## src/rtl/cic_pkg.sv

```systemverilog
// rtl/cic_pkg.sv - shared types, constants and helpers for the CIC gain normaliser
package cic_pkg;

    typedef enum logic [1:0] {
        ST_INIT,
        ST_CALC,
        ST_FIND,
        ST_IDLE
    } gain_state_t;

    localparam int N_MIN   = 2;
    localparam int N_MAX   = 8;
    localparam int SHIFT_W = 5;
    localparam int K_W     = 4;
    localparam int P_W_MAX = 32;

    // Product register must hold R^(N-1) for the widest rate, and fit the bitlen argument.
    function automatic bit params_ok(input int n, input int rw, input int maxbitgain);
        return (n >= N_MIN) && (n <= N_MAX) && (maxbitgain >= (n - 1) * rw)
            && (maxbitgain + 1 <= P_W_MAX);
    endfunction

    function automatic logic [SHIFT_W-1:0] bitlen(input logic [P_W_MAX-1:0] x);
        logic [SHIFT_W-1:0] r;
        r = '0;
        for (int i = 0; i < P_W_MAX; i++) begin
            if (x[i]) r = SHIFT_W'(i + 1);
        end
        return r;
    endfunction

endpackage

```

## src/rtl/cic_int_gain_norm_if.sv

```systemverilog
// rtl/cic_int_gain_norm_if.sv - strobed sample bus into and out of the gain normaliser
interface cic_int_gain_norm_if #(
    parameter int bw         = 16,
    parameter int maxbitgain = 24
);
    logic                       strobe_in;
    logic [bw+maxbitgain-1:0]   signal_in;
    logic                       strobe_out;
    logic [bw-1:0]              signal_out;
    logic                       overflow;

    modport master (
        output strobe_in, signal_in,
        input  strobe_out, signal_out, overflow
    );

    modport slave (
        input  strobe_in, signal_in,
        output strobe_out, signal_out, overflow
    );
endinterface

```

## src/rtl/cic_int_gain_norm_bitgain.sv

```systemverilog
// rtl/cic_int_gain_norm_bitgain.sv - sequential engine computing ceil((N-1)*log2(R))
module cic_bitgain_calc
    import cic_pkg::*;
#(
    parameter int N          = 4,
    parameter int rw         = 8,
    parameter int maxbitgain = 24
) (
    input  logic               clock_i,
    input  logic               reset_i,
    input  logic [rw-1:0]      rate_i,
    output logic [SHIFT_W-1:0] shift_o,
    output logic               busy_o
);
    localparam int PW = maxbitgain + 1;

    gain_state_t        state_q;
    logic [rw-1:0]      rate_cur_q;
    logic [PW-1:0]      p_q;
    logic [K_W-1:0]     k_q;
    logic [SHIFT_W-1:0] shift_q;
    logic               busy_q;

    logic [rw:0]        r_plus_d;
    logic [PW-1:0]      p_d;

    always_comb begin
        r_plus_d = {1'b0, rate_cur_q} + (rw+1)'(1);
        p_d      = p_q * PW'(r_plus_d);
    end

    // A rate change restarts the engine from any state, overriding completion.
    always_ff @(posedge clock_i or posedge reset_i) begin
        if (reset_i) begin
            state_q    <= ST_INIT;
            rate_cur_q <= '0;
            p_q        <= PW'(1);
            k_q        <= '0;
            shift_q    <= '0;
            busy_q     <= 1'b1;
        end else if (state_q == ST_INIT || rate_i != rate_cur_q) begin
            state_q    <= ST_CALC;
            rate_cur_q <= rate_i;
            p_q        <= PW'(1);
            k_q        <= '0;
            busy_q     <= 1'b1;
        end else begin
            case (state_q)
                ST_CALC: begin
                    p_q <= p_d;
                    k_q <= k_q + K_W'(1);
                    if (k_q == K_W'(N - 2)) state_q <= ST_FIND;
                end
                ST_FIND: begin
                    shift_q <= bitlen(P_W_MAX'(p_q - PW'(1)));
                    state_q <= ST_IDLE;
                    busy_q  <= 1'b0;
                end
                default: ;
            endcase
        end
    end

    assign shift_o = shift_q;
    assign busy_o  = busy_q;
endmodule

```

## src/rtl/cic_int_gain_norm.sv

```systemverilog
// rtl/cic_int_gain_norm.sv - CIC interpolator gain normaliser: round, shift, saturate
module cic_int_gain_norm
    import cic_pkg::*;
#(
    parameter int bw         = 16,
    parameter int N          = 4,
    parameter int rw         = 8,
    parameter int maxbitgain = 24
) (
    input  logic               clock_i,
    input  logic               reset_i,
    input  logic [rw-1:0]      rate_i,
    cic_int_gain_norm_if.slave bus,
    output logic               busy_o,
    output logic [SHIFT_W-1:0] shift_o
);
    localparam int W  = bw + maxbitgain;
    localparam int WS = W + 1;
    localparam logic signed [WS-1:0] MAXV = {{(WS-bw+1){1'b0}}, {(bw-1){1'b1}}};
    localparam logic signed [WS-1:0] MINV = {{(WS-bw+1){1'b1}}, {(bw-1){1'b0}}};

    if (!params_ok(N, rw, maxbitgain)) begin : g_param_check
        $error("cic_int_gain_norm: illegal N/rw/maxbitgain combination");
    end

    logic               busy_w;
    logic [SHIFT_W-1:0] shift_w;

    cic_bitgain_calc #(.N(N), .rw(rw), .maxbitgain(maxbitgain)) u_bitgain (
        .clock_i (clock_i),
        .reset_i (reset_i),
        .rate_i  (rate_i),
        .shift_o (shift_w),
        .busy_o  (busy_w)
    );

    logic                 v1_q, z1_q, v2_q, ovf_q;
    logic signed [WS-1:0] s1_q;
    logic [bw-1:0]        sig_q;

    logic signed [WS-1:0] rc, s1_d, t;
    logic                 hi, lo;
    logic [bw-1:0]        sig_d;
    logic                 ovf_d;

    // Adding half an LSB before the arithmetic shift rounds ties toward +inf.
    always_comb begin
        rc    = (shift_w != '0) ? (WS'(1) << (shift_w - SHIFT_W'(1))) : '0;
        s1_d  = $signed({bus.signal_in[W-1], bus.signal_in}) + rc;
        t     = s1_q >>> shift_w;
        hi    = (t > MAXV);
        lo    = (t < MINV);
        sig_d = z1_q ? '0 : (hi ? MAXV[bw-1:0] : (lo ? MINV[bw-1:0] : t[bw-1:0]));
        ovf_d = v1_q & ~z1_q & (hi | lo);
    end

    always_ff @(posedge clock_i or posedge reset_i) begin
        if (reset_i) begin
            v1_q  <= 1'b0;
            z1_q  <= 1'b0;
            s1_q  <= '0;
            v2_q  <= 1'b0;
            sig_q <= '0;
            ovf_q <= 1'b0;
        end else begin
            v1_q <= bus.strobe_in;
            if (bus.strobe_in) begin
                s1_q <= s1_d;
                z1_q <= busy_w;
            end
            v2_q  <= v1_q;
            ovf_q <= ovf_d;
            if (v1_q) sig_q <= sig_d;
        end
    end

    assign bus.strobe_out = v2_q;
    assign bus.signal_out = sig_q;
    assign bus.overflow   = ovf_q;
    assign busy_o         = busy_w;
    assign shift_o        = shift_w;
endmodule
```

## src/flat_wrapper.sv

```systemverilog
// flat-port wrapper written by rule: the top's interface ports become plain ports
module cic_int_gain_norm_flat import cic_pkg::*;
#(
    parameter int bw         = 16,
    parameter int N          = 4,
    parameter int rw         = 8,
    parameter int maxbitgain = 24
)
  (clock_i, reset_i, rate_i, busy_o, shift_o, bus_strobe_in, bus_signal_in, bus_strobe_out, bus_signal_out, bus_overflow);
  cic_int_gain_norm_if #(.bw(bw), .maxbitgain(maxbitgain)) bus_i ();
  input  logic clock_i;
  input  logic reset_i;
  input  logic [rw-1:0] rate_i;
  output logic busy_o;
  output logic [SHIFT_W-1:0] shift_o;
  input wire logic [$bits(bus_i.strobe_in)-1:0] bus_strobe_in;
  input wire logic [$bits(bus_i.signal_in)-1:0] bus_signal_in;
  output wire logic [$bits(bus_i.strobe_out)-1:0] bus_strobe_out;
  output wire logic [$bits(bus_i.signal_out)-1:0] bus_signal_out;
  output wire logic [$bits(bus_i.overflow)-1:0] bus_overflow;
  assign bus_i.strobe_in = bus_strobe_in;
  assign bus_i.signal_in = bus_signal_in;
  assign bus_strobe_out = bus_i.strobe_out;
  assign bus_signal_out = bus_i.signal_out;
  assign bus_overflow = bus_i.overflow;
  cic_int_gain_norm #(.bw(bw), .N(N), .rw(rw), .maxbitgain(maxbitgain)) u_core (.clock_i(clock_i), .reset_i(reset_i), .rate_i(rate_i), .bus(bus_i), .busy_o(busy_o), .shift_o(shift_o));
endmodule
```

## config.mk

```make
export PLATFORM = ihp-sg13g2
export DESIGN_NAME = cic_int_gain_norm_flat
export DESIGN_NICKNAME = d
export VERILOG_FILES = /design/src/rtl/cic_pkg.sv /design/src/rtl/cic_int_gain_norm_if.sv /design/src/rtl/cic_int_gain_norm_bitgain.sv /design/src/rtl/cic_int_gain_norm.sv /design/src/flat_wrapper.sv
export SDC_FILE = /design/constraint.sdc
export NUM_CORES = 1
export LEC_CHECK = 0
export BUFFER_PORTS_ARGS = -buffer_cell sg13g2_buf_2
export CAP_MARGIN = 20
export CORE_AREA = 20 20 251 254
export DETAILED_ROUTE_END_ITERATION = 8
export DIE_AREA = 0 0 271 274
export PLACE_DENSITY = 0.8
export SLEW_MARGIN = 40
export SYNTH_ARGS = -nofsm -noshare
export SYNTH_HDL_FRONTEND = slang
export SYNTH_SLANG_ARGS = --single-unit
```

## constraint.sdc

```tcl
create_clock -name clock_i -period 4.2 [get_ports clock_i]
set_clock_uncertainty 0.15 [all_clocks]
set_input_delay 0 -clock clock_i [delete_from_list [all_inputs] [get_ports clock_i]]
set_output_delay 0 -clock clock_i [all_outputs]
set_load 0.005 [all_outputs]
```

==> summary.md, run 1 <==
| Metric | Value |
|---|---|
| Status | `finished, violations left` |
| Failing checks | `fanout limit, setup timing` |
| Max Cap Viol | `0` |
| Pre-antenna DRT Iters | `5` |
| Distinct cells, synth | `37` |
| Delay-heaviest family, CP | `buffers and inverters` |
| Hold_ws | `between 30 and 40 ps` |
| Top-Level Pins | `75` |
| Remaining Overflow, GRT | `0` |
| Synthesis-to-finish area growth | `10.2%` |
| Register area share after synthesis | `between 10% and 20%` |
| CTS Buf Count | `17` |
| CTS tree | `done` |
| Sequential cell area | `approximately 0.0052 sq mm` |
| Maximum vdd drop | `0.00270 V` |
| Metal2 Use GR | `between 30% and 40%` |
| GRT Max-Usage Layer | `Metal2` |
| Max Clk Rate | `234 MHz` |
| Pwr Density | `around 76 mW/mm^2` |
| WP depth | `42` |
| Metal3 wire length | `around 34 mm` |
| Die area | `between 0.07 and 0.08 sq mm` |
| Cells on worst reg2reg path | `42` |
| Crit-path max FO | `7` |
| Syn_area_per_cell | `approximately 12 sq um` |
| WL/cell | `between 20 and 30 um` |
| Pins over their fanout limit | `1` |
| CTS clock-pin slew for the worst setup and hold paths | `around 30 ps` |
| Final net count | `~3300` |
| Worst setup margin | `-65.6 ps` |
| Fill count | `2617` |
| Die Y | `274 um` |
| Share of layout cells above drive strength 1 | `under 10%` |
| Worst Path Required | `between 4000 and 5000 ps` |
| Yosys top cell area share | `15.1%` |
| Worst hold stages | `2` |
| # DRC | `0` |
| DRT Metal2 WL | `around 42 mm` |
| DP HPWL | `68.9 mm` |
| Synthesized instance count | `between 2000 and 3000` |
| Critical path launch point type | `register` |
| Starting Density | `between 60% and 70%` |
| First-pass GRT wire length | `about 130 mm` |
| Post-Synthesis Cell Area | `~0.034 sq mm` |
| Clock Tree Buf Depth | `2` |
| Final wirelength | `approximately 90 mm` |
| Tcrit/Tclk final | `102%` |
| GP Congestion | `~0.55` |
| Clock latency on the worst-skew pair | `approximately 300 ps` |
| HP Class | `input pin to register` |
| GRT Total Usage | `between 10% and 20%` |
| Vias in the first global route | `approximately 21000` |
| DP Worst Slack | `-135 ps` |
| Post-DRT Antenna Nets | `0` |
| Slew HR | `between 80 and 90%` |
| Cell accounting for the most synthesized area | `dfrbpq_1` |
| DRT iter0 DRCs | `roughly 2300` |
| Final Hold Fails | `0` |
| RSZ-0062 raised after global routing | `true` |
| Clock Sinks | `~110` |
| Metal4 Usage GRT | `2.25%` |
| CP max stage delay | `between 200 and 300 ps` |
| Fin. max-slew vios | `0` |
| Metal3 Use GR | `just over 20%` |
| # port buffers | `74` |
| Warnings, synthesis | `1` |
| Via Count | `about 24000` |
| Top FF cell, synth | `dfrbpq_1` |
| Critical path class | `register to register` |
| CP Capture Type | `register` |
| Core Box Area | `roughly 0.053 sq mm` |
| Tapcell count | `0` |
| Tmin final | `roughly 4300 ps` |
| Metal4 wire length | `12.7 mm` |
| Leading cell types by count after synthesis | `o21ai_1, nand2_1, nor2_1, buf_1, a21oi_1` |
| Footprint of the multi-input gates | `approximately 0.025 sq mm` |
| Vias per inst | `just over 7` |
| Antenna violations before repair | `0` |
| Syn nets | `3008` |
| Area contributors post-synth | `dfrbpq_1, mux2_1, xnor2_1` |
| Row count | `slightly above 60` |
| Top-count cell post-synth | `o21ai_1` |
| Largest net degree at the start of global routing | `17` |
| Final setup vio count | `1` |
| Crit path DAT | `about 4300 ps` |
| Antenna Cells | `0` |
| Worst Tran Pin Value | `about 500 ps` |
| Leak pwr | `between 1000 and 1500 nW` |
| #FFs+latches synth | `between 100 and 150` |
| Critical path's most frequent cell | `buf_1` |
| Die width | `between 200 and 300 um` |
| Root buffer cell | `buf_8` |
| Buf/Inv on CP | `31` |
| Slowest CP cell | `a221oi_1` |
| H-tree levels | `4` |
## per-layer routing
layer	share of wire (%)	up-vias
Metal3	39	1961
Metal1	-	10900
Metal2	47	10600
Metal4	14	37
Metal5	0.31	-
## where the power goes
group / switching (mW) / internal [mW]
Clock: 0.317 / 0.575
Combinational: 0.303 / 0.248
Sequential: 0.0302 / 1.39
## placed cells by master (no fill, tap or decap), types with 16 or more instances in the layout
cell type	instances
or3_1	29
nand2b_1	87
buf_1	458
nor2_1	274
nand4_1	61
o21ai_1	291
buf_16	16
a22oi_1	73
nand2_1	277
dlygate4sd3_1	56
a21o_1	54
buf_2	152
inv_1	84
a221oi_1	90
and3_1	21
nor3_1	69
and2_1	75
or2_1	46
nor4_1	29
a21oi_1	219
dfrbpq_1	95
nand3b_1	28
mux2_1	179
nand3_1	112
xor2_1	57
xnor2_1	200
nor2b_1	60
## repair_timing
| action | 4_1_cts | 5_1_grt |
|---|---|---|
| endpoints found under the hold margin | 56 | 1 |
| hold buffers | 55 | 1 |
| endpoints found under the setup margin | 7 | 19 |
| setup buffers | 11 | 93 |
| pin swaps | 13 | 77 |
| gates resized for setup | 4 | 76 |
## through the flow
step           cells  util (%)  instance area, sq um  power, mW  setup TNS, ps
6_report        3293      71.3                 37900       2.87          -65.6
5_1_grt         3293      71.3                 37900       2.95          -1440
4_1_cts         3200      69.4                 36900       2.82              0
3_5_place_dp    3111      66.1                 35100       1.90           -450
3_3_place_gp    3111      66.1                 35100       1.89              0
2_1_floorplan   2957         -                 34400       1.79              0
## cell type report
| class | instances | share of cell area, % |
|---|---|---|
| Timing Repair Buffer | 687 | 15.9 |
| Clock inverter | 6 | 0.0862 |
| Inverter | 82 | 1.21 |
| Multi-Input combinational cell | 2395 | 67.1 |
| Clock buffer | 17 | 1.98 |
| Sequential cell | 106 | 13.8 |
## flip-flops by register name (all words and copies together), names as in the netlist
| register | flops |
|---|---|
| u_core.bus.overflow | 1 |
| u_core.bus.signal_out | 16 |
| u_core.bus.strobe_out | 1 |
| u_core.s1_q | 41 |
| u_core.u_bitgain.busy_o | 1 |
| u_core.u_bitgain.k_q | 4 |
| u_core.u_bitgain.p_q | 25 |
| u_core.u_bitgain.rate_cur_q | 8 |
| u_core.u_bitgain.shift_o | 5 |
| u_core.u_bitgain.state_q | 2 |
| u_core.v1_q | 1 |
| u_core.z1_q | 1 |
## worst paths after layout
kind,startpoint,slack (ps),endpoint
worst max-delay path,u_core.u_bitgain.rate_cur_q[1]$_DFFE_PP0P_,-70,u_core.u_bitgain.p_q[7]$_DFFE_PP0P_
worst min-delay path,rate_i[5],30,u_core.u_bitgain.rate_cur_q[5]$_DFFE_PP0P_
worst max register to register,u_core.u_bitgain.rate_cur_q[1]$_DFFE_PP0P_,-70,u_core.u_bitgain.p_q[7]$_DFFE_PP0P_
worst min register to register,u_core.u_bitgain.busy_o$_DFFE_PP1P_,120,u_core.z1_q$_DFFE_PP0P_
max in group asynchronous,reset_i,2280,u_core.u_bitgain.rate_cur_q[6]$_DFFE_PP0P_
min in group asynchronous,reset_i,320,u_core.u_bitgain.shift_o[4]$_DFFE_PP0P_
## cell families after synthesis
group | synth area share [%]
and+or+nand+nor | 31.0
AOI/OAI and AO/OA | 22.0
buffers and inverters | 11.3
xor gates and xnor gates | 10.9
muxes | 9.67
DFF | 15.1
Note: power is estimated with default switching activity, not from simulation.
==> run 2, diff against run 1 <==
Settings changed: CORE_AREA 20 20 251 254 to 20 20 267 270, DIE_AREA 0 0 271 274 to 0 0 287 290, SYNTH_HIERARCHICAL from default to 1.
==> run 2 against run 1 <==
Effect of this change: critical path type unchanged; utilization shrank 3.7 points; global-route usage increased by 0.50 points; total power rose by 2.7%; the run ends with fanout limit unresolved; fmax rose by 6.2%; register-to-register slack better by 250 ps; combinational power grew 8.0%; clock power grew 2.9%; synthesized cell count rose by 13%; area after synthesis increased by 14%.
==> summary.md, run 2 <==
| Metric | Value |
|---|---|
| Worst R2R Start | `u_core/u_bitgain/p_q[4]$_DFFE_PP0P_` |
| # port buffers | `74 (unchanged)` |
| CTS Buf Count | `17 (unchanged)` |
| Post-synthesis compound-gate area fraction | `22.5% (+0.51 points)` |
| Top-count cell post-synth | `o21ai_1` |
| Vias per inst | `7.43 (+3.9%)` |
| Cell accounting for the most synthesized area | `dfrbpq_1` |
| Core Box Area | `0.0606 sq mm (+14%)` |
| H-tree levels | `4 (unchanged)` |
| Fin. max-slew vios | `0 (unchanged)` |
| Hold_ws | `27.2 ps (-5.45 ps)` |
| Area contributors post-synth | `dfrbpq_1, o21ai_1, mux2_1` |
| Leading cell types by count after synthesis | `o21ai_1, nand2_1, nor2_1, a21oi_1, buf_1` |
| Critical path launch point type | `register` |
| Worst R2R End | `u_core/u_bitgain/p_q[9]$_DFFE_PP0P_` |
| Critical path class | `register to register` |
| Clock Sinks | `106 (unchanged)` |
| Failing checks | `fanout limit` |
| Switch Pwr | `0.719 mW (+11%)` |
| Crit path DAT | `4040 ps (-250 ps)` |
| Worst Hold Path EP | `u_core/u_bitgain/rate_cur_q[4]$_DFFE_PP0P_` |
| WL/cell | `28.8 um (+6.5%)` |
| Tapcell count | `0 (unchanged)` |
| Power Total | `2.95 mW (+2.7%)` |
| Remaining Overflow, GRT | `0 (unchanged)` |
| Placed Area | `0.0384 sq mm (+9.3%)` |
| Slew HR | `80.0% (-0.15 points)` |
| Syn_area_per_cell | `11.7 sq um (+1.0%)` |
| Maximum vdd drop | `0.00533 V (+98%)` |
| Util after Layout | `67.6% (-3.7 points)` |
| # DRC | `0 (unchanged)` |
| DRT iter0 DRCs | `2608 (+13%)` |
| Max reg flops | `41 (unchanged)` |
| Final setup vio count | `0 (-1)` |
| Die Y | `290 um (+5.8%)` |
| Top FF cell, synth | `dfrbpq_1` |
| Distinct cells, synth | `39 (+5.4%)` |
| XOR/XNOR share of the synthesized area | `9.06% (-1.8 points)` |
| Crit-path max FO | `8 (+1)` |
| Top-Level Pins | `75 (unchanged)` |
| Pre-antenna DRT Iters | `5 (unchanged)` |
| GRT Total Usage | `15.3% (+0.50 points)` |
| Register area share after synthesis | `13.2% (-1.9 points)` |
| Non-filler cells, final | `3550 (+7.8%)` |
| Clk pwr share | `31.2% (about the same)` |
| Pins over their fanout limit | `1 (unchanged)` |
| Slowest CP cell | `xnor2_1` |
| Pwr Density | `71.9 mW/mm^2 (-5.1%)` |
| Via Count | `26400 (+12%)` |
| Status | `finished, violations left` |
| DP HPWL | `80.5 mm (+17%)` |
| Top reg by flops | `u_core/s1_q` |
| Max Cap Viol | `0 (unchanged)` |
| Commonest non-fill, non-tap cell in the layout | `buf_1` |
| Clock latency on the worst-skew pair | `310 ps (about the same)` |
| Row count | `65 (+6.6%)` |
| Worst Path Required | `4230 ps (about the same)` |
| Switching Share | `24.4% (+1.8 points)` |
| CTS clock-pin slew for the worst setup and hold paths | `30 ps (about the same)` |
| CP Capture Type | `register` |
| Cell area after layout | `0.0410 sq mm (+8.2%)` |
| Tcrit/Tclk final | `95.6% (-5.9 points)` |
| Root buffer cell | `buf_8` |
| Post-Synthesis Cell Area | `0.0393 sq mm (+14%)` |
| Reg power frac | `48.6% (-1.1 points)` |
| Worst hold stages | `2 (unchanged)` |
| Combinational family with the most area after synthesis | `simple AND/OR/NAND/NOR gates` |
| Clock Tree Buf Depth | `2 (unchanged)` |
| Tmin final | `4020 ps (-249 ps)` |
| Inst Count DP | `3379 (+8.6%)` |
| Final net count | `3597 (+7.7%)` |
| Starting Density | `64.8% (+0.068 points)` |
| Mux cell area share after synthesis | `10.5% (+0.86 points)` |
| Final wirelength | `102 mm (+15%)` |
| Synthesized instance count | `3343 (+13%)` |
| Most frequent cells in the layout | `buf_1, o21ai_1, nand2_1` |
| HP Class | `input pin to register` |
| #FFs+latches synth | `106 (unchanged)` |
| Int Power | `2.23 mW (+0.39%)` |
| Warnings, synthesis | `5 (+4)` |
| Share of layout cells above drive strength 1 | `6.37% (-1.1 points)` |
| Cells on worst reg2reg path | `32 (-24%)` |
| Critical path's most frequent cell | `buf_1` |
| CTS tree | `done` |
| Largest net degree at the start of global routing | `17 (unchanged)` |
| Hold path startpoint | `rate_i[4]` |
| Comb power frac | `20.2% (+1.0 points)` |
| Vias in the first global route | `23400 (+13%)` |
| Final Hold Fails | `0 (unchanged)` |
| First-pass GRT wire length | `155 mm (+15%)` |
| Worst Tran Pin Value | `502 ps (+3.65 ps)` |
| Post-DRT Antenna Nets | `0 (unchanged)` |
| GP Congestion | `0.561 (+1.7%)` |
| Simple-gate share of the synthesized area | `31.8% (+0.72 points)` |
| Leak pwr | `1440 nW (+23%)` |
| Antenna Cells | `0 (unchanged)` |
| CP max stage delay | `330 ps (+80 ps)` |
| FF-to-FF setup slack | `180 ps (+250 ps)` |
| Max Clk Rate | `249 MHz (+6.2%)` |
| Syn nets | `3394 (+13%)` |
| Synthesis-to-finish area growth | `4.43%` |
| Yosys top cell area share | `13.2% (-1.9 points)` |
| Die width | `287 um (+5.9%)` |
| Antenna violations before repair | `0 (unchanged)` |
| Die area | `0.0832 sq mm (+12%)` |
[run 2: metal layers]
| layer | routed length [um] | GRT usage [%] | vias up |
|---|---|---|---|
| Metal1 | - | - | 12100 |
| Metal2 | 45800 | 37.4 | 12000 |
| Metal3 | 42800 | 23.2 | 2102 |
| Metal4 | 12700 | 1.70 | 100 |
| Metal5 | 1030 | 0.192 | - |
[run 2: worst max-delay path: cells and delay by family, from the launching register on]
kind                      cells  cell delay, ps
buffers and inverters        20            1650
and+or+nand+nor               5             650
xor gates and xnor gates      3             620
AOI/OAI and AO/OA             4             510
DFF                           1             290
[run 2: repair_timing]
action,CTS,global route
gates cloned,0,0
gates resized for setup,0,42
hold buffers,60,2
setup buffers,1,85
endpoints found under the hold margin,56,2
pin swaps,1,49
setup endpoints to repair,1,9
[run 2: final cells by class]
cell class / instances / area (sq um)
Multi-Input combinational cell: 2697 / 29100
Fill cell: 3184 / 19600
Inverter: 113 / 630
Clock inverter: 6 / 32.7
Timing Repair Buffer: 611 / 5310
Sequential cell: 106 / 5190
Clock buffer: 17 / 749
[run 2: logic make-up after synthesis]
| logic type | after synthesis |
|---|---|
| simple gates | 1387 |
| compound gates | 869 |
| buf+inv | 540 |
| xor+xnor | 245 |
| mux | 196 |
| flops | 106 |
[run 2: power groups by stage]
stage / clock (mW) / combinational (mW) / sequential (mW)
detailed placement: 0 / 0.517 / 1.44
global route: 0.962 / 0.635 / 1.44
floorplan: 0 / 0.415 / 1.42
CTS: 0.914 / 0.560 / 1.43
global placement: 0 / 0.501 / 1.44
finish: 0.919 / 0.595 / 1.43
[run 2: worst max-delay path by stage]
stage / slack, ps / start / end / depth (start not counted)
2_1_floorplan: 920 / u_core/u_bitgain/rate_cur_q[3]$_DFFE_PP0P_ / u_core/u_bitgain/p_q[24]$_DFFE_PP0P_ / 26
3_3_place_gp: 160 / u_core/u_bitgain/rate_cur_q[1]$_DFFE_PP0P_ / u_core/u_bitgain/p_q[24]$_DFFE_PP0P_ / 24
3_5_place_dp: 20 / u_core/u_bitgain/rate_cur_q[1]$_DFFE_PP0P_ / u_core/u_bitgain/p_q[24]$_DFFE_PP0P_ / 22
4_1_cts: 9 / u_core/u_bitgain/rate_cur_q[1]$_DFFE_PP0P_ / u_core/u_bitgain/p_q[24]$_DFFE_PP0P_ / 23
5_1_grt: -100 / u_core/u_bitgain/rate_cur_q[4]$_DFFE_PP0P_ / u_core/u_bitgain/p_q[9]$_DFFE_PP0P_ / 31
6_report: 180 / u_core/u_bitgain/p_q[4]$_DFFE_PP0P_ / u_core/u_bitgain/p_q[9]$_DFFE_PP0P_ / 32
[run 2: metrics by stage]
step | setup slack (ps) | TNS [ps]
3_5_place_dp | 20.9 | 0
6_report | 183 | 0
3_3_place_gp | 163 | 0
4_1_cts | 9.17 | 0
5_1_grt | -98.2 | -235
2_1_floorplan | 924 | 0
